This run uses the IHP SG13G2 PDK with a modified .lib file. The gates' delay, capacitance and power values were changed, so the results differ from those of the original IHP SG13G2. The other PDK files (.lef, .gds, wire RC) are unchanged.

<file path="config.mk">
export PLATFORM = ihp-sg13g2
export DESIGN_NAME = misr_ora
export DESIGN_NICKNAME = d
export VERILOG_FILES = /design/src/rtl/misr_ora.sv
export SDC_FILE = /design/constraint.sdc
export NUM_CORES = 1
export LEC_CHECK = 0
export BUFFER_PORTS_ARGS = -buffer_cell sg13g2_buf_2
export CORE_AREA = 20 20 83 86
export CTS_CLUSTER_SIZE = 5
export DETAILED_ROUTE_END_ITERATION = 16
export DIE_AREA = 0 0 103 106
export LIB_FILES = /design/modified/sg13g2_stdcell_typ_1p20V_25C.lib
export RECOVER_POWER = 50
export SLEW_MARGIN = 15
export SYNTH_ARGS = -nofsm -noshare
export SYNTH_HDL_FRONTEND = slang
export SYNTH_SLANG_ARGS = --single-unit
</file>
<file path="constraint.sdc">
create_clock -name clk -period 3.2 [get_ports clk]
set_input_delay 0.64 -clock clk [delete_from_list [all_inputs] [get_ports clk]]
set_output_delay 0.64 -clock clk [all_outputs]
set_load 0.005 [all_outputs]
</file>
<file path="src/rtl/misr_ora.sv">
// misr_ora: multiple-input signature register output response analyser.
// Compacts NUM_PATTERNS response words from a circuit under test into a
// BITS-wide signature, then compares it with GOLDEN.
//
// Ports:
//   clk        - clock, rising edge
//   rst        - synchronous, active-high reset
//   start      - single-cycle run request (ignored while busy)
//   resp_valid - resp carries a response this cycle
//   resp       - response word from the circuit under test
//   resp_mask  - (only with MISR_ORA_XMASK_EN) 1 = bit unknown, forced to 0
//   busy       - high while compacting or comparing
//   done       - high once the run has finished
//   pass       - final signature equals GOLDEN (valid while done=1)
//   signature  - current MISR contents
//   pat_count  - responses accepted in the current run
//
// Optional feature macro: MISR_ORA_XMASK_EN (adds resp_mask input).
module misr_ora #(
  parameter int unsigned     BITS         = 4,
  parameter logic [BITS-1:0] POLY         = 4'b0011,
  parameter logic [BITS-1:0] SEED         = '0,
  parameter int unsigned     NUM_PATTERNS = 15,
  parameter logic [BITS-1:0] GOLDEN       = '0,
  localparam int unsigned    CW           = $clog2(NUM_PATTERNS + 1)
) (
  input  logic            clk,
  input  logic            rst,
  input  logic            start,
  input  logic            resp_valid,
  input  logic [BITS-1:0] resp,
`ifdef MISR_ORA_XMASK_EN
  input  logic [BITS-1:0] resp_mask,
`endif
  output logic            busy,
  output logic            done,
  output logic            pass,
  output logic [BITS-1:0] signature,
  output logic [CW-1:0]   pat_count
);

  typedef enum logic [1:0] {IDLE, COMPACT, COMPARE, DONE} state_t;

  localparam logic [CW-1:0] LAST_IDX = CW'(NUM_PATTERNS - 1);

  state_t            state_q, state_n;
  logic [BITS-1:0]   sig_n;
  logic [CW-1:0]     cnt_n;
  logic              pass_n;
  logic [BITS-1:0]   resp_eff;
  logic [BITS-1:0]   misr_next;
  logic              fb;

`ifdef MISR_ORA_XMASK_EN
  assign resp_eff = resp & ~resp_mask;
`else
  assign resp_eff = resp;
`endif

  // Shift toward bit 0; feedback from tapped bits enters at the MSB.
  always_comb begin
    misr_next = '0;
    fb = ^(POLY & signature);
    misr_next[BITS-1] = resp_eff[BITS-1] ^ fb;
    for (int unsigned i = 0; i < BITS - 1; i++) begin
      misr_next[i] = signature[i+1] ^ resp_eff[i];
    end
  end

  always_comb begin
    state_n = state_q;
    sig_n   = signature;
    cnt_n   = pat_count;
    pass_n  = pass;
    case (state_q)
      IDLE, DONE: begin
        if (start) begin
          state_n = COMPACT;
          sig_n   = SEED;
          cnt_n   = '0;
          pass_n  = 1'b0;
        end
      end
      COMPACT: begin
        if (resp_valid) begin
          sig_n = misr_next;
          cnt_n = pat_count + CW'(1);
          if (pat_count == LAST_IDX) begin
            state_n = COMPARE;
          end
        end
      end
      COMPARE: begin
        pass_n  = (signature == GOLDEN);
        state_n = DONE;
      end
      default: state_n = IDLE;
    endcase
  end

  // busy/done are registered from the next state so they line up with state_q.
  always_ff @(posedge clk) begin
    if (rst) begin
      state_q   <= IDLE;
      signature <= SEED;
      pat_count <= '0;
      pass      <= 1'b0;
      busy      <= 1'b0;
      done      <= 1'b0;
    end else begin
      state_q   <= state_n;
      signature <= sig_n;
      pat_count <= cnt_n;
      pass      <= pass_n;
      busy      <= (state_n == COMPACT) || (state_n == COMPARE);
      done      <= (state_n == DONE);
    end
  end

endmodule

</file>
<file path="ihp-sg13g2_excerpts/config.mk">
# Excerpt of ihp-sg13g2/config.mk
# A value set with ?= is a default, which the design's own settings replace.
export DONT_USE_CELLS += \
sg13g2_lgcp_1 \
sg13g2_sighold \
sg13g2_slgcp_1 \
sg13g2_dfrbp_2
export MIN_ROUTING_LAYER    ?= Metal2
export MAX_ROUTING_LAYER    ?= Metal5
</file>
<file path="ihp-sg13g2_excerpts/tech.lef">
# Excerpt of ihp-sg13g2/lef/sg13g2_tech.lef
LAYER Metal1
  TYPE ROUTING ;
  DIRECTION HORIZONTAL ;
  PITCH 0.42 ;
  WIDTH 0.16 ;
END Metal1
LAYER Metal2
  TYPE ROUTING ;
  DIRECTION VERTICAL ;
  PITCH 0.48 ;
  WIDTH 0.20 ;
END Metal2
LAYER Metal3
  TYPE ROUTING ;
  DIRECTION HORIZONTAL ;
  PITCH 0.42 ;
  WIDTH 0.20 ;
END Metal3
LAYER Metal4
  TYPE ROUTING ;
  DIRECTION VERTICAL ;
  PITCH 0.48 ;
  WIDTH 0.20 ;
END Metal4
LAYER Metal5
  TYPE ROUTING ;
  DIRECTION HORIZONTAL ;
  PITCH 0.42 ;
  WIDTH 0.20 ;
END Metal5
# Excerpt of ihp-sg13g2/lef/sg13g2_stdcell.lef
SITE CoreSite
  CLASS CORE ;
  SIZE 0.48 BY 3.78 ;
END CoreSite
</file>
<file path="ihp-sg13g2_excerpts/setRC.tcl">
# Excerpt of ihp-sg13g2/setRC.tcl
# kohm/um and pF/um, for estimates until the routed wires are extracted.
set_layer_rc -layer Metal2 -resistance 2.53519E-03 -capacitance 1.69121E-04
set_layer_rc -layer Metal3 -resistance 1.54329E-03 -capacitance 1.82832E-04
set_layer_rc -layer Metal4 -resistance 6.31424E-04 -capacitance 1.66454E-04
set_layer_rc -layer Metal5 -resistance 6.84051E-04 -capacitance 8.57431E-05
set_wire_rc -signal -resistance 2.07259E-03 -capacitance 1.73072E-04
set_wire_rc -clock -resistance 2.48603E-03 -capacitance 1.44812E-04
</file>
<file path="ihp-sg13g2_excerpts/modified/cells.lib">
/* modified .lib (not the original values) */
/* Excerpt of the modified library that the flow read. It holds, for a selection of cell families,
   the type with the most total area after synthesis (run 1). Some cells of the worst setup path
   after layout (run 1) are included. Delay tables are given for some arcs of that path, cut to the
   rows and columns near its slews and loads. Of an arc's conditions, only those that set its delay
   on the path are kept. Further tables are examples, with their first few index points only. Other
   cells, attributes and tables are omitted. */
/* /design/modified/sg13g2_stdcell_typ_1p20V_25C.lib (modified) */
library (sg13g2_stdcell_typ_1p20V_25C) {
  delay_model : table_lookup;
  capacitive_load_unit (1,pf);
  leakage_power_unit : "1pW";
  time_unit : "1ns";
  voltage_unit : "1V";
  nom_voltage : 1.2;
  power_lut_template (POWER_7x7ds1) {
    variable_1 : input_transition_time;
    variable_2 : total_output_net_capacitance;
  }
  lu_table_template (TIMING_DELAY_7x7ds1) {
    variable_1 : input_net_transition;
    variable_2 : total_output_net_capacitance;
  }
  power_lut_template (passive_POWER_7x1ds1) {
    variable_1 : input_transition_time;
  }
  cell (sg13g2_a21oi_1) {
    area : 9.072;
    cell_leakage_power : 159.123;
    pin (Y) {
      direction : "output";
      function : "!((A1*A2)+B1)";
      timing () {
        related_pin : "A1";
        timing_sense : negative_unate;
        timing_type : combinational;
        cell_rise (TIMING_DELAY_7x7ds1) {
          index_1 ("0.0186, 0.0966");
          index_2 ("0.001, 0.0234, 0.039");
          values ( \
            "0.0487866, 0.185851, 0.279485", \
            "0.0755537, 0.219608, 0.313684" \
          );
        }
      }
      internal_power () {
        related_pin : "B1";
        rise_power (POWER_7x7ds1) {
          index_1 ("0.0186, 0.0966, 0.174");
          index_2 ("0.001, 0.0234");
          values ( \
            "0.00359379, 0.00431083", \
            "0.00349853, 0.00391202", \
            "0.00374532, 0.00378934" \
          );
        }
      }
    }
    pin (A1) {
      direction : "input";
      capacitance : 0.00388796;
      rise_capacitance : 0.00385184;
      fall_capacitance : 0.00392408;
    }
    pin (A2) {
      direction : "input";
      capacitance : 0.00393384;
      rise_capacitance : 0.00399361;
      fall_capacitance : 0.00387408;
    }
    pin (B1) {
      direction : "input";
      capacitance : 0.00371299;
      rise_capacitance : 0.00380395;
      fall_capacitance : 0.00362205;
    }
  }
  cell (sg13g2_and4_2) {
    area : 16.3296;
    cell_leakage_power : 326.963;
    pin (X) {
      direction : "output";
      function : "(A*B*C*D)";
      timing () {
        related_pin : "A";
        timing_sense : positive_unate;
        timing_type : combinational;
        cell_rise (TIMING_DELAY_7x7ds1) {
          index_1 ("0.0186, 0.0966, 0.174");
          index_2 ("0.001, 0.0468");
          values ( \
            "0.207714, 0.352994", \
            "0.25437, 0.399968", \
            "0.295678, 0.442393" \
          );
        }
      }
    }
    pin (A) {
      direction : "input";
      capacitance : 0.00225499;
      rise_capacitance : 0.0022467;
      fall_capacitance : 0.00226328;
    }
    pin (B) {
      direction : "input";
      capacitance : 0.00236795;
      rise_capacitance : 0.00240513;
      fall_capacitance : 0.00233078;
    }
    pin (C) {
      direction : "input";
      capacitance : 0.00236587;
      rise_capacitance : 0.00241185;
      fall_capacitance : 0.00231989;
    }
    pin (D) {
      direction : "input";
      capacitance : 0.00237224;
      rise_capacitance : 0.00242716;
      fall_capacitance : 0.00231733;
    }
  }
  cell (sg13g2_buf_1) {
    area : 7.2576;
    pin (X) {
      direction : "output";
      function : "A";
      timing () {
        related_pin : "A";
        timing_sense : positive_unate;
        timing_type : combinational;
        cell_fall (TIMING_DELAY_7x7ds1) {
          index_1 ("0.0186, 0.0966, 0.174");
          index_2 ("0.001, 0.0234, 0.039");
          values ( \
            "0.0737776, 0.151047, 0.199884", \
            "0.119674, 0.19899, 0.247919", \
            "0.147589, 0.22885, 0.277931" \
          );
        }
      }
    }
    pin (A) {
      direction : "input";
      capacitance : 0.00248973;
      rise_capacitance : 0.002522;
      fall_capacitance : 0.00245746;
    }
  }
  cell (sg13g2_buf_4) {
    area : 14.5152;
    cell_leakage_power : 300.245;
    pin (X) {
      direction : "output";
      function : "A";
    }
    pin (A) {
      direction : "input";
      capacitance : 0.00407237;
      rise_capacitance : 0.00424512;
      fall_capacitance : 0.00389962;
    }
  }
  cell (sg13g2_dfrbpq_1) {
    area : 48.9888;
    cell_leakage_power : 837.246;
    pin (Q) {
      direction : "output";
      function : "IQ";
      timing () {
        related_pin : "CLK";
        timing_sense : non_unate;
        timing_type : rising_edge;
        cell_rise (TIMING_DELAY_7x7ds1) {
          index_1 ("0.0186, 0.0966, 0.174");
          index_2 ("0.001, 0.0234");
          values ( \
            "0.164128, 0.232634", \
            "0.203577, 0.272687", \
            "0.23053, 0.299513" \
          );
        }
      }
    }
    pin (CLK) {
      direction : "input";
      capacitance : 0.00265889;
      rise_capacitance : 0.00285058;
      fall_capacitance : 0.00243526;
      internal_power () {
        rise_power (passive_POWER_7x1ds1) {
          index_1 ("0.0186, 0.0966");
          values ( \
            "0.0102735, 0.00991427" \
          );
        }
      }
    }
    pin (D) {
      direction : "input";
      capacitance : 0.00136284;
      rise_capacitance : 0.00135315;
      fall_capacitance : 0.00137253;
    }
    pin (RESET_B) {
      direction : "input";
      capacitance : 0.00488319;
      rise_capacitance : 0.00489273;
      fall_capacitance : 0.00487524;
    }
    ff (IQ,IQN) {
      clear : "RESET_B'";
      clocked_on : "CLK";
      next_state : "D";
    }
  }
  cell (sg13g2_inv_1) {
    area : 5.4432;
    cell_leakage_power : 60.4831;
    pin (Y) {
      direction : "output";
      function : "!(A)";
      timing () {
        related_pin : "A";
        timing_sense : negative_unate;
        timing_type : combinational;
        cell_rise (TIMING_DELAY_7x7ds1) {
          index_1 ("0.0186, 0.0966, 0.174");
          index_2 ("0.001, 0.0234");
          values ( \
            "0.0193308, 0.0798031", \
            "0.0374434, 0.119736", \
            "0.0464917, 0.151368" \
          );
        }
      }
    }
    pin (A) {
      direction : "input";
      capacitance : 0.00324022;
      rise_capacitance : 0.0032987;
      fall_capacitance : 0.00318175;
    }
  }
  cell (sg13g2_mux2_1) {
    area : 18.144;
    cell_leakage_power : 219.242;
    pin (X) {
      direction : "output";
      function : "(!S*A0)+(S*A1)";
      timing () {
        related_pin : "A0";
        timing_sense : positive_unate;
        timing_type : combinational;
        cell_rise (TIMING_DELAY_7x7ds1) {
          index_1 ("0.0186, 0.0966, 0.174");
          index_2 ("0.001, 0.0234");
          values ( \
            "0.110423, 0.209128", \
            "0.16006, 0.25923", \
            "0.193837, 0.294255" \
          );
        }
      }
    }
    pin (A0) {
      direction : "input";
      capacitance : 0.00394838;
      rise_capacitance : 0.00400867;
      fall_capacitance : 0.00388807;
    }
    pin (A1) {
      direction : "input";
      capacitance : 0.00409615;
      rise_capacitance : 0.0041562;
      fall_capacitance : 0.00403609;
    }
    pin (S) {
      direction : "input";
      capacitance : 0.00717144;
      rise_capacitance : 0.00723716;
      fall_capacitance : 0.00710572;
    }
  }
  cell (sg13g2_nand2_1) {
    area : 7.2576;
    pin (Y) {
      direction : "output";
      function : "!(A*B)";
      timing () {
        related_pin : "A";
        timing_sense : negative_unate;
        timing_type : combinational;
        cell_fall (TIMING_DELAY_7x7ds1) {
          index_1 ("0.3294, 0.6408");
          index_2 ("0.001, 0.0234, 0.039");
          values ( \
            "0.114168, 0.352302, 0.463186", \
            "0.148286, 0.465423, 0.606903" \
          );
        }
      }
    }
    pin (A) {
      direction : "input";
      capacitance : 0.00282821;
      rise_capacitance : 0.00286909;
      fall_capacitance : 0.00278734;
    }
    pin (B) {
      direction : "input";
      capacitance : 0.00291856;
      rise_capacitance : 0.00303411;
      fall_capacitance : 0.002803;
    }
  }
  cell (sg13g2_nand3_1) {
    area : 9.072;
    cell_leakage_power : 143.855;
    pin (Y) {
      direction : "output";
      function : "!(A*B*C)";
      internal_power () {
        related_pin : "C";
        rise_power (POWER_7x7ds1) {
          index_1 ("0.0186, 0.0966, 0.174");
          index_2 ("0.001, 0.0234");
          values ( \
            "0.00295703, 0.00297202", \
            "0.00269009, 0.00283787", \
            "0.00276539, 0.00276695" \
          );
        }
      }
    }
    pin (A) {
      direction : "input";
      capacitance : 0.00282217;
      rise_capacitance : 0.00285743;
      fall_capacitance : 0.00278692;
    }
    pin (B) {
      direction : "input";
      capacitance : 0.0029493;
      rise_capacitance : 0.00305261;
      fall_capacitance : 0.00284599;
    }
    pin (C) {
      direction : "input";
      capacitance : 0.00291959;
      rise_capacitance : 0.00303825;
      fall_capacitance : 0.00280093;
    }
  }
  cell (sg13g2_nor2_1) {
    area : 7.2576;
    cell_leakage_power : 71.3142;
    pin (Y) {
      direction : "output";
      function : "!(A+B)";
    }
    pin (A) {
      direction : "input";
      capacitance : 0.00364882;
      rise_capacitance : 0.00361462;
      fall_capacitance : 0.00368302;
    }
    pin (B) {
      direction : "input";
      capacitance : 0.00350287;
      rise_capacitance : 0.00359132;
      fall_capacitance : 0.00341441;
    }
  }
  cell (sg13g2_nor3_1) {
    area : 9.072;
    pin (Y) {
      direction : "output";
      function : "!(A+B+C)";
      timing () {
        related_pin : "B";
        timing_sense : negative_unate;
        timing_type : combinational;
        cell_rise (TIMING_DELAY_7x7ds1) {
          index_1 ("0.0966, 0.174");
          index_2 ("0.001, 0.0234, 0.039");
          values ( \
            "0.125428, 0.388562, 0.566834", \
            "0.14615, 0.422673, 0.60105" \
          );
        }
      }
    }
    pin (A) {
      direction : "input";
      capacitance : 0.00361318;
      rise_capacitance : 0.00356416;
      fall_capacitance : 0.00366218;
    }
    pin (B) {
      direction : "input";
      capacitance : 0.00362671;
      rise_capacitance : 0.00361518;
      fall_capacitance : 0.00363826;
    }
    pin (C) {
      direction : "input";
      capacitance : 0.00347851;
      rise_capacitance : 0.00357142;
      fall_capacitance : 0.00338561;
    }
  }
  cell (sg13g2_o21ai_1) {
    area : 9.072;
    cell_leakage_power : 207.69;
    pin (Y) {
      direction : "output";
      function : "!((A1+A2)*B1)";
      timing () {
        related_pin : "B1";
        timing_sense : negative_unate;
        timing_type : combinational;
        when : "(!A1 * A2)";
        cell_rise (TIMING_DELAY_7x7ds1) {
          index_1 ("0.0966, 0.174, 0.3294");
          index_2 ("0.001, 0.0234");
          values ( \
            "0.056491, 0.166399", \
            "0.0706389, 0.207298", \
            "0.0906905, 0.272981" \
          );
        }
      }
    }
    pin (A1) {
      direction : "input";
      capacitance : 0.00472017;
      rise_capacitance : 0.00484985;
      fall_capacitance : 0.00459049;
    }
    pin (A2) {
      direction : "input";
      capacitance : 0.00467684;
      rise_capacitance : 0.00493856;
      fall_capacitance : 0.00441512;
    }
    pin (B1) {
      direction : "input";
      capacitance : 0.00449348;
      rise_capacitance : 0.00461947;
      fall_capacitance : 0.0043675;
    }
  }
  cell (sg13g2_tiehi) {
    area : 7.2576;
    cell_leakage_power : 44.7109;
    pin (L_HI) {
      direction : "output";
      function : "1";
    }
  }
  cell (sg13g2_xnor2_1) {
    area : 14.5152;
    cell_leakage_power : 212.296;
    pin (Y) {
      direction : "output";
      function : "!(A^B)";
      timing () {
        related_pin : "A";
        timing_sense : non_unate;
        timing_type : combinational;
        cell_rise (TIMING_DELAY_7x7ds1) {
          index_1 ("0.0186, 0.0966");
          index_2 ("0.001, 0.0234, 0.039");
          values ( \
            "0.069627, 0.238611, 0.353724", \
            "0.10488, 0.279786, 0.395365" \
          );
        }
      }
    }
    pin (A) {
      direction : "input";
      capacitance : 0.00545314;
      rise_capacitance : 0.00548533;
      fall_capacitance : 0.00542094;
    }
    pin (B) {
      direction : "input";
      capacitance : 0.00493566;
      rise_capacitance : 0.00495632;
      fall_capacitance : 0.004915;
    }
  }
}
</file>
# results with the modified .lib
* Word-level counts from Yosys, hierarchy flattened
Index checks and enable logic that the tools add are counted.
Storage, ports and cells: input port bits 8, bits in registers 13, word-level logic and storage cells 40
Cells by class: muxes and demuxes 11, reductions and logical operators 9, equal/unequal tests 9, bitwise logic cells 4, $add $sub $neg 1
Operators by type and width (count):
- $pmux W4 S2 | 2
- $mux W4 | 3
- $eq A2 B2 Y1 const B | 4
- $mux W2 | 3
- $pmux W2 S3 | 1
- $add A4 B1 Y4 const B | 1
- $eq A2 B1 Y1 const B | 2
- $eq A4 B4 Y1 const B | 1
- $logic_not A4 Y1 | 1
- $ne A2 B2 Y1 const B | 2
- $reduce_bool A2 Y1 | 2
- $reduce_xor A4 Y1 | 1
- $xor A1 B1 Y1 | 4
- $reduce_and A3 Y1 | 1
- $logic_not A2 Y1 | 1
- $pmux W1 S2 | 1
- $reduce_and A2 Y1 | 1
- $reduce_or A2 Y1 | 1
- $logic_or A1 B1 Y1 | 1
- $mux W1 | 1

* Logic depth before layout (Yosys ltp)
Gate-level depths: netlist (run 1).
word-level depth 6, gate-level depth with buffers 5, depth with buffers taken out 4

* Worst setup path before layout (run 1)
No wires, ideal clock.
path kind input port to flip-flop, start input port resp_valid, end register pat_count[0], setup time 147 ps, cell stages on the path 4, setup slack 1821 ps, data arrival time 1232 ps, buffers on the path 0, cells stage by stage mux2_1 nand2_2 nand3_1 o21ai_1
On the way: longest elaborated chain between the ends 2
Ends and longest elaborated chain:
- start: declaration | line 30 | input logic resp_valid,
- $ne A2 B2 Y1 (no line)
- $reduce_and A3 Y1 (no line)
- end signal: assignment | line 113 | pat_count <= cnt_n;
- end: declaration | line 39 | output logic [CW-1:0] pat_count
No other way between the ends. A chain may end at the register's enable or synchronous reset.

* Cells and area after synthesis (run 1), for the excerpt's cell types
Instances and area:
- dfrbpq_1 | count 13, total area 636.9 sq um
- a21oi_1 | count 10, total area 90.7 sq um
- nand3_1 | count 6, total area 54.4 sq um
- inv_1 | count 8, total area 43.5 sq um
- nor2_1 | count 6, total area 43.5 sq um
- xnor2_1 | count 3, total area 43.5 sq um
- o21ai_1 | count 4, total area 36.3 sq um
- buf_4 | count 2, total area 29.0 sq um
- nand2_1 | count 4, total area 29.0 sq um
- mux2_1 | count 1, total area 18.1 sq um
- and4_2 | count 1, total area 16.3 sq um
- nor3_1 | count 1, total area 9.1 sq um
- tiehi | count 1, total area 7.3 sq um
- types not in the excerpt (13) | count 21, total area 261.2 sq um
- total | count 81, total area 1319.0 sq um

* Cell delays on the worst setup path of the routed design (run 1)
Extracted parasitics: loads include the wires, and delays are computed at the effective capacitance, not at the whole load.
Launch: path kind input port to flip-flop, input arrival 0.6400 ns
Arc by arc:
- buf_1 | arc A -> X, edge in and out fall -> fall, wire delay to the input 0.0000 ns, input slew 0.0001 ns, fanout 4, load capacitance 0.0191 pF, cell delay 0.1249 ns, arrival at the output 0.7649 ns
- buf_1 | arc A -> X, edge in and out fall -> fall, wire delay to the input 0.0002 ns, input slew 0.0937 ns, fanout 7, load capacitance 0.0336 pF, cell delay 0.2289 ns, arrival at the output 0.9940 ns
- nor3_1 | arc B -> Y, edge in and out fall -> rise, wire delay to the input 0.0003 ns, input slew 0.1538 ns, fanout 5, load capacitance 0.0283 pF, cell delay 0.4696 ns, arrival at the output 1.4640 ns
- nand2_1 | arc A -> Y, edge in and out rise -> fall, wire delay to the input 0.0005 ns, input slew 0.4915 ns, fanout 1, load capacitance 0.0057 pF, cell delay 0.1905 ns, arrival at the output 1.6550 ns
- o21ai_1 | arc B1 -> Y, edge in and out fall -> rise, wire delay to the input 0.0000 ns, input slew 0.1558 ns, fanout 1, load capacitance 0.0031 pF, cell delay 0.0797 ns, arrival at the output 1.7348 ns
At the end point: data arrival time 1.7348 ns, data required time 3.3098 ns, setup slack 1.5751 ns

# results with the modified .lib
==> run metrics, run 1 <==
Pwr Density 192.9 nW/µm²; I/O Pins 19; Hold Crit Class reg2reg; die area 10920 µm²; global route overflow 0; post-synthesis sequential area ratio 48.28%; clock transition at the registers of the reported paths 0.10 ns; vias in the first global route 660; RSZ-0062 raised after global routing no; Area after DPL 1539 µm²; DR iter-0 viols 102; largest family of logic cells by synthesized area simple AND/OR/NAND/NOR gates; Gate power share 9.7%; Ant. Diodes 0; Tcrit/Tclk final 50.78%; Final Max Tran Viols 0; Post-DRT Antenna Nets 0; chip height 106 µm; maximum clock frequency 615.4 MHz; first-pass GRT wire length 3952 µm; CTS sink count 13; LEAKAGE 116.8 nW; outcome finished, final reports clean; WL/cell 21.50 µm; CTS tree built; Critical Path Sink Type flip-flop; crit path DAT 1.73 ns; mux cell area share after synthesis 1.376%; cell area after synthesis 1319 µm²; reg2reg start state_q[1]; hold_buf cts 0; Max Cap Violations 0; post-synthesis compound-gate area fraction 13.20%; final instance area 1555 µm²; post-synthesis xor/xnor area fraction 6.603%; Setup TNS 0 ns; setup bufs post-CTS 0; sequential power share 69.7%; Net Sw Frac 16.98%; WS Path Type in2reg; min Tclk post-route 1.625 ns; max_slew headroom 80.40%; # H-tree levels 1; Startpoint Class input pin; CORE AREA 3774 µm²; Setup WS pre-CTS 1.483 ns; HPWL Detailed 1983 µm; max-fanout violation count 0; synth unique cells 26; Main synth FF type dfrbpq_1; post_cts resized 0; P&R area growth vs syn 17.88%; first-pass iteration count of the detailed router 4; Vias 660; Port Buffers 18; # rows 16; worst min-delay path startpoint pat_count[2]; Setup Skew 0.002764 ns; Final Net Count 124; clock buffer depth 2; endpoints failing setup 0; final worst setup slack 1.575 ns; Placer Congestion 0.5175; Seq cells post-synth 13; Tapcells 0; actual slew at the worst max-slew pin 0.4915 ns; clk root buf buf_2; Die Width 103 µm; antenna violations before repair 0; Post-Syn Instances 81; initial core utilization 34.95%; DRC viols 0; Layout fillers 257; largest net degree at the start of global routing 8; CTS buffer count 3; VDD IR max 0.8603 mV; Avg Vias per Cell 5.739; Yosys warnings 1; routed wire length 2473 µm; Critical path origin rst; Net Switching 0.05093 mW; post-synthesis simple-gate area fraction 22.70%; internal power 0.2489 mW; required time of the critical path 3.31 ns; worst skew pair latency 0.25 ns; Max FO, Critical Path 7; Clock power frac 20.7%; total track usage 3.343%; share of cells above drive strength 1 17.39%; syn_area_per_cell 16.28 µm²; Hold Violations, Final 0
## per-stage QoR
step | util [%] | power, mW | hold slack [ns] | std cells
after floorplan | - | 0.2338 | 0.3212 | 93
after global placement | 40.77 | 0.2437 | 0.3479 | 111
after detailed placement | 40.77 | 0.2444 | 0.3547 | 111
after CTS | 41.73 | 0.3036 | 0.3835 | 115
after global routing | 41.20 | 0.3117 | 0.3975 | 115
final | 41.20 | 0.2999 | 0.3785 | 115
## metal layers
layer	wire, µm	global-route usage, %	up-vias
Metal2	1271	8.322	298
Metal1	-	-	344
Metal5	0	0	-
Metal4	118	0.3218	0
Metal3	1083	5.234	18
## sequential cells by signal (all words and copies together), names as in the netlist
register   count
busy           1
done           1
pass           1
pat_count      4
signature      4
state_q        2
## kinds of logic (layout without fill, tap and decap cells)
group / after synthesis / in the layout
AOI/OAI and AO/OA: 18 / 18
xor gates and xnor gates: 6 / 6
buffers and inverters: 11 / 33
DFF: 13 / 13
muxes: 1 / 1
other: 1 / 13
and+or+nand+nor: 31 / 31
## placed cells by master (no fill, tap or decap)
cell type  instances
dfrbpq_1          13
and2_1             1
buf_1              8
nand4_1            3
nand2_2            1
a22oi_1            2
mux2_1             1
and4_2             1
nor3_1             2
a21o_1             2
buf_2             17
inv_1              8
xor2_1             3
nor2b_1            2
o21ai_1            4
nand3_1            6
nand2b_2           1
tiehi             13
and4_1             1
nand2b_1           1
xnor2_1            3
nor4_1             1
a21oi_1           10
nor2_1             6
nand2_1            5
## critical path: stages
cell     delay [ns]
buf_1          0.12
buf_1          0.23
nor3_1         0.47
nand2_1        0.19
o21ai_1        0.08
## path summary, 6_finish.rpt
| path | slack [ns] | endpoint | cells after the start |
|---|---|---|---|
| setup / recovery | 1.58 | signature[3] | 5 |
| hold / removal | 0.38 | pat_count[2] | 2 |
| setup reg to reg | 1.69 | signature[3] | 5 |
| hold reg to reg | 0.38 | pat_count[2] | 2 |
## synth_stat cells, types with 2 or more instances
cell type   n  area, µm²
a21o_1      2      25.40
inv_1       8      43.55
o21ai_1     4      36.29
nand4_1     3      32.66
xnor2_1     3      43.55
nand3_1     6      54.43
a22oi_1     2      21.70
a21oi_1    10      90.72
xor2_1      3      43.55
nand2_1     4      29.03
buf_4       2      29.03
nor2b_1     2      18.14
dfrbpq_1   13      636.9
nand2_2     2      21.77
nor2_1      6      43.55
## power groups by stage
stage,combinational [mW],clock (mW),sequential [mW]
2_1_floorplan,0.0201,0,0.214
3_3_place_gp,0.0293,0,0.214
3_5_place_dp,0.0297,0,0.215
4_1_cts,0.0300,0.0649,0.209
5_1_grt,0.0323,0.0705,0.209
6_report,0.0290,0.0620,0.209
## cell type report
cell class	count	area (µm²)	area share (%)
Clock buffer	4	36.29	2.334
Timing Repair Buffer	21	176.0	11.32
Multi-Input combinational cell	56	567.9	36.52
Tie cell	13	94.35	6.068
Inverter	8	43.55	2.800
Sequential cell	13	636.9	40.96
(Power assumes the default switching activity.)
==> run 2, diff against run 1 <==
- ABC_AREA: unset -> 1
- clock period: 3.2 -> 1.55 ns (I/O delays scaled with it)
# results with the modified .lib
==> run 2 against run 1 <==
Synthesized cell count is 2.5% lower. Wire length is 14% lower. Register-to-register slack worse by 1.4 ns. First-iteration DRC count decreased by 39%. Power is 120% higher. Hold slack got worse by 0.043 ns. Final cell count shrank 0.87%. Utilization fell by 1.3 points. Count of clock-buffer cells in the layout is the same. Design area shrank 3.3%. Global-route usage down 0.32 points. Highest routed layer unchanged.
==> run metrics, run 2 <==
outcome finished, final reports clean; die area 10920 µm²; total track usage 3.025%; first-pass iteration count of the detailed router 4; Tapcells 0; Post-DRT Antenna Nets 0; Final Max Tran Viols 0; clock transition at the registers of the reported paths 0.10 ns; Setup TNS 0 ns; Ant. Diodes 0; Seq cells post-synth 13; initial core utilization 32.45%; critical path's slowest cell dfrbpq_1; area of the multi-input gates 529.8 µm²; clock buffer depth 2; WHS Path Cells 2; dpl cells 110; Vias 574; min Tclk post-route 1.256 ns; routed wire length 2129 µm; final instance area 1504 µm²; most frequent cell after synthesis dfrbpq_1; CTS buffer count 3; top-area cell type share of the netlist area 52.00%; maximum clock frequency 795.9 MHz; Startpoint Class flip-flop; Hold Violations, Final 0; hold_buf cts 0; R2R cell count 6; first-pass GRT wire length 3643 µm; most frequent cells in the layout 14 x buf_2, 13 x dfrbpq_1, 13 x tiehi; DR iter-0 viols 62; VDD IR max 4.091 mV; Max Cap Violations 0; Reg2Reg Setup Slack 0.29 ns; share of cells above drive strength 1 18.42%; Port Buffers 18; Yosys warnings 1; endpoints failing setup 0; Tcrit/Tclk final 81.06%; largest net degree at the start of global routing 9; register area 636.9 µm²; WL/cell 18.68 µm; most common cell after layout, fill and taps aside buf_2; syn_area_per_cell 15.50 µm²; Main synth FF type dfrbpq_1; synth unique cells 20; top post-synthesis cells by count 13 x dfrbpq_1, 11 x a21oi_1, 11 x nand2_1, 10 x nor2_1; crit path DAT 1.38 ns; vias in the first global route 636; chip height 106 µm; cell area after synthesis 1225 µm²; Setup Skew 0.001584 ns; Buffers & Inverters on Critical Path 0; post_cts resized 0; CP cell instances nand2_1 > a21oi_1 > nand2_2 > nor2_1 > nor2_1 > a21oi_1; Pwr Density 428.9 nW/µm²; Critical Path Sink Type flip-flop; CORE AREA 3774 µm²; overall power 0.6451 mW; largest registers pat_count x4, signature x4, state_q x2; fin cells 114; # rows 16; post-synthesis sequential area ratio 52.00%; Hold Slack 0.3353 ns; area leader, netlist dfrbpq_1; Placer Congestion 0.5088; Layout fillers 252; Area contributors post-synth dfrbpq_1 52%, a21oi_1 8.1%, nand2_1 6.5%, nor2_1 5.9%, xor2_1 4.7%; Max FO, Critical Path 8; CTS tree built; worst skew pair latency 0.24 ns; WS Path Type reg2reg; Crit. path cell count 6; Area after DPL 1482 µm²; max-fanout violation count 0; antenna violations before repair 0; Post-Syn Instances 79; required time of the critical path 1.67 ns; global route overflow 0; Die Width 103 µm; setup bufs post-CTS 0; actual slew at the worst max-slew pin 0.2316 ns; max incr delay on CP 0.28 ns; RSZ-0062 raised after global routing no; HPWL Detailed 1766 µm; CTS sink count 13; Hold Crit Class in2reg; I/O Pins 19; Final Net Count 123; LEAKAGE 121.4 nW; clk root buf buf_2; DRC viols 0; # H-tree levels 1; P&R area growth vs syn 22.82%; family with the most delay on the worst path simple AND/OR/NAND/NOR gates; Avg Vias per Cell 5.035; max_slew headroom 90.77%
run 2: cell count changes in the layout (fill, tap and decap cells not counted), sizes merged, moves of 3 or more:
cell / delta
nand2: +7
nand3: -3
nand4: -3
nor2: +5
xnor2: -3
run 2: cell type report:
type / count / area share, %
inverters: 8 / 3.378
flip-flops and latches: 13 / 42.34
tie cells: 13 / 6.273
clock buffers: 4 / 2.413
repair buffers: 19 / 10.37
multi-input cells: 57 / 35.22
run 2: logic make-up (layout without fill, tap and decap cells):
| family | after synthesis | after routing | share of synthesized area (%) |
|---|---|---|---|
| compound gates | 17 | 17 | 12.59 |
| xor+xnor | 4 | 4 | 4.741 |
| buf+inv | 8 | 31 | 4.148 |
| flops | 13 | 13 | 52.00 |
| other cells | 1 | 13 | 0.5926 |
| simple gates | 36 | 36 | 25.93 |
run 2: metal layers:
metal	global-route usage [%]	wire length, µm
Metal2	7.264	1122
Metal3	5.135	992
Metal4	0	13
Metal5	0	0
run 2: path summary, 6_finish.rpt:
path                  endpoint       start
setup reg to reg  pat_count[3]  state_q[0]
hold reg to reg           pass        pass
setup / recovery  pat_count[3]  state_q[0]
hold / removal    pat_count[0]         rst
run 2: worst reg2reg max path: stages (launching register included):
cell	delay, ns
dfrbpq_1	0.28
nand2_1	0.13
a21oi_1	0.17
nand2_2	0.28
nor2_1	0.14
nor2_1	0.07
a21oi_1	0.07
run 2: report_power, final:
group	switching (mW)	total [mW]	internal (mW)
Combinational	0.0415	0.0765	0.0349
Clock	0.0671	0.129	0.0621
Sequential	0.0101	0.439	0.429
run 2: per-stage QoR:
| stage | setup WS (ns) | utilization, % |
|---|---|---|
| 2_1_floorplan | 0.4442 | - |
| 3_3_place_gp | 0.2344 | 39.28 |
| 5_1_grt | 0.1315 | 39.86 |
| 6_report | 0.2936 | 39.86 |
| 3_5_place_dp | 0.1695 | 39.28 |
| 4_1_cts | 0.2915 | 40.24 |
==> run 3, diff against run 2 <==
- ABC_AREA: 1 -> 0
- clock period: 1.55 -> 1.1 ns (I/O delays scaled with it)
# results with the modified .lib
==> run 3 against run 2 <==
Register-to-register slack got worse by 0.25 ns. Wire length rose by 18%. Count of clock-buffer cells in the layout did not move. Maximum frequency rose by 19%. Die area did not move. Via count rose by 8.2%. Clock skew rose by 0.0013 ns.
==> run metrics, run 3 (synthesized netlist as in run 1, its figures left out) <==
outcome finished, final reports clean; most frequent cells in the layout 23 x buf_2, 13 x tiehi, 11 x dfrbpq_1; die area 10920 µm²; initial core utilization 34.95%; Vias 621; endpoints failing setup 0; first-pass GRT wire length 4017 µm; Clock power frac 20.5%; clock buffer depth 2; VDD IR max 6.057 mV; WL/cell 20.06 µm; Die Width 103 µm; Setup WS pre-CTS -0.01298 ns; dpl cells 120; fin cells 125; internal power 0.7369 mW; LEAKAGE 115.1 nW; Pwr Density 525.4 nW/µm²; Max FO, Critical Path 3; grt Metal4 use 0%; crit path DAT 1.17 ns; Top Usage Layer GRT Metal2; first-pass iteration count of the detailed router 4; final worst setup slack 0.04276 ns; R2R cell count 5; reg2reg start state_q[1]; total track usage 3.381%; hold worst-path end busy; Startpoint Class flip-flop; CTS buffer count 3; area of the multi-input gates 587.9 µm²; HPWL Detailed 2037 µm; antenna violations before repair 0; chip height 106 µm; RSZ-0062 raised after global routing yes; worst min-delay path startpoint rst; actual slew at the worst max-slew pin 0.2736 ns; DR iter-0 viols 41; Setup TNS 0 ns; clock transition at the registers of the reported paths 0.11 ns; Metal3 usage 4.905%; Post-DRT Antenna Nets 0; Hold Violations, Final 0; # rows 16; WHS Path Cells 2; routed wire length 2508 µm; Ant. Diodes 0; WS Path Type reg2reg; vias in the first global route 643; Hold Crit Class in2reg; CORE AREA 3774 µm²; Reg2Reg Setup Slack 0.04 ns; Final Max Tran Viols 0; Critical Path Sink Type flip-flop; max-fanout violation count 0; Final Net Count 134; Tapcells 0; P&R area growth vs syn 28.47%; Setup Skew 0.002899 ns; # H-tree levels 1; most common cell after layout, fill and taps aside buf_2; clk root buf buf_2; sequential power share 68.4%; Gate power share 11.0%; CTS tree built; Max Cap Violations 0; required time of the critical path 1.21 ns; global route overflow 0; maximum clock frequency 945.9 MHz; share of cells above drive strength 1 28.80%; Net Switching 0.1533 mW; Area after DPL 1613 µm²; Metal2 Resource Use GR 9.287%; Placer Congestion 0.5287; largest registers pat_count x4, signature x4, state_q x2; largest net degree at the start of global routing 8; min Tclk post-route 1.057 ns; DRC viols 0; I/O Pins 19; register area 640.5 µm²; Port Buffers 18; Avg Vias per Cell 4.968; max_slew headroom 89.09%; Layout fillers 239; R2R Path End signature[0]; Tcrit/Tclk final 96.11%; worst skew pair latency 0.24 ns; final instance area 1695 µm²; hold_buf cts 0; Net Sw Frac 17.21%; CTS sink count 13
run 3: cell types whose count changed in the layout (fill, tap and decap cells not counted), sizes merged, moves of 3 or more:
cell / delta
xnor2: +3
nand3: +3
nand4: +3
nor2: -5
nand2: -7
buf: +12
run 3: through the flow:
step                      power [mW]  util, %  hold WS [ns]
after floorplan               0.6801        -        0.3171
after global placement        0.7192    42.74        0.3386
after detailed placement      0.7202    42.74        0.3429
after CTS                     0.8972    43.75        0.1905
after global routing          0.9325    44.90        0.1806
final                         0.8903    44.90        0.2027
run 3: power groups by stage:
| stage | registers, mW | clock network [mW] | logic [mW] |
|---|---|---|---|
| 6_report | 0.609 | 0.183 | 0.0981 |
| 5_1_grt | 0.610 | 0.213 | 0.109 |
| 2_1_floorplan | 0.621 | 0 | 0.0587 |
| 3_5_place_dp | 0.626 | 0 | 0.0945 |
| 4_1_cts | 0.608 | 0.195 | 0.0948 |
| 3_3_place_gp | 0.625 | 0 | 0.0939 |
run 3: final cells by class:
type	count	area share [%]
sequential	13	37.79
timing repair buffer	31	17.13
clock buffer	4	2.141
multi-input combinational	56	34.69
inverter	8	2.677
tie	13	5.567
run 3: metal layers:
metal   vias to the layer above  part of all wire (%)  routed length, µm
Metal1                      360                     -                  -
Metal5                        -                     0                  0
Metal4                        0                   1.4                 34
Metal3                        5                    42               1050
Metal2                      256                    57               1424
run 3: how the worst max path moves through the flow:
stage               slack [ns]        from  depth (start not counted)           end
global placement        0.0006  resp_valid                          6  pat_count[0]
floorplan               -0.004  state_q[1]                          5  pat_count[0]
global route             -0.04  state_q[1]                          5  signature[0]
finish                    0.04  state_q[1]                          5  signature[0]
detailed placement       -0.01  resp_valid                          6  signature[0]
CTS                       0.01  state_q[0]                          4  pat_count[2]
run 3: critical path, cell delays in order, from the launching register on:
cell	delay (ns)
dfrbpq_2	0.25
mux2_1	0.24
nand2_2	0.06
buf_2	0.13
nand3_1	0.13
a21oi_1	0.12
run 3: timing repair:
item                                    CTS  global route
hold endpoints to repair                  0             0
resized for setup                         1             9
endpoints found under the setup margin    3             8
gates cloned                              0             0
setup buffers                             0             1
pin swaps                                 0             7
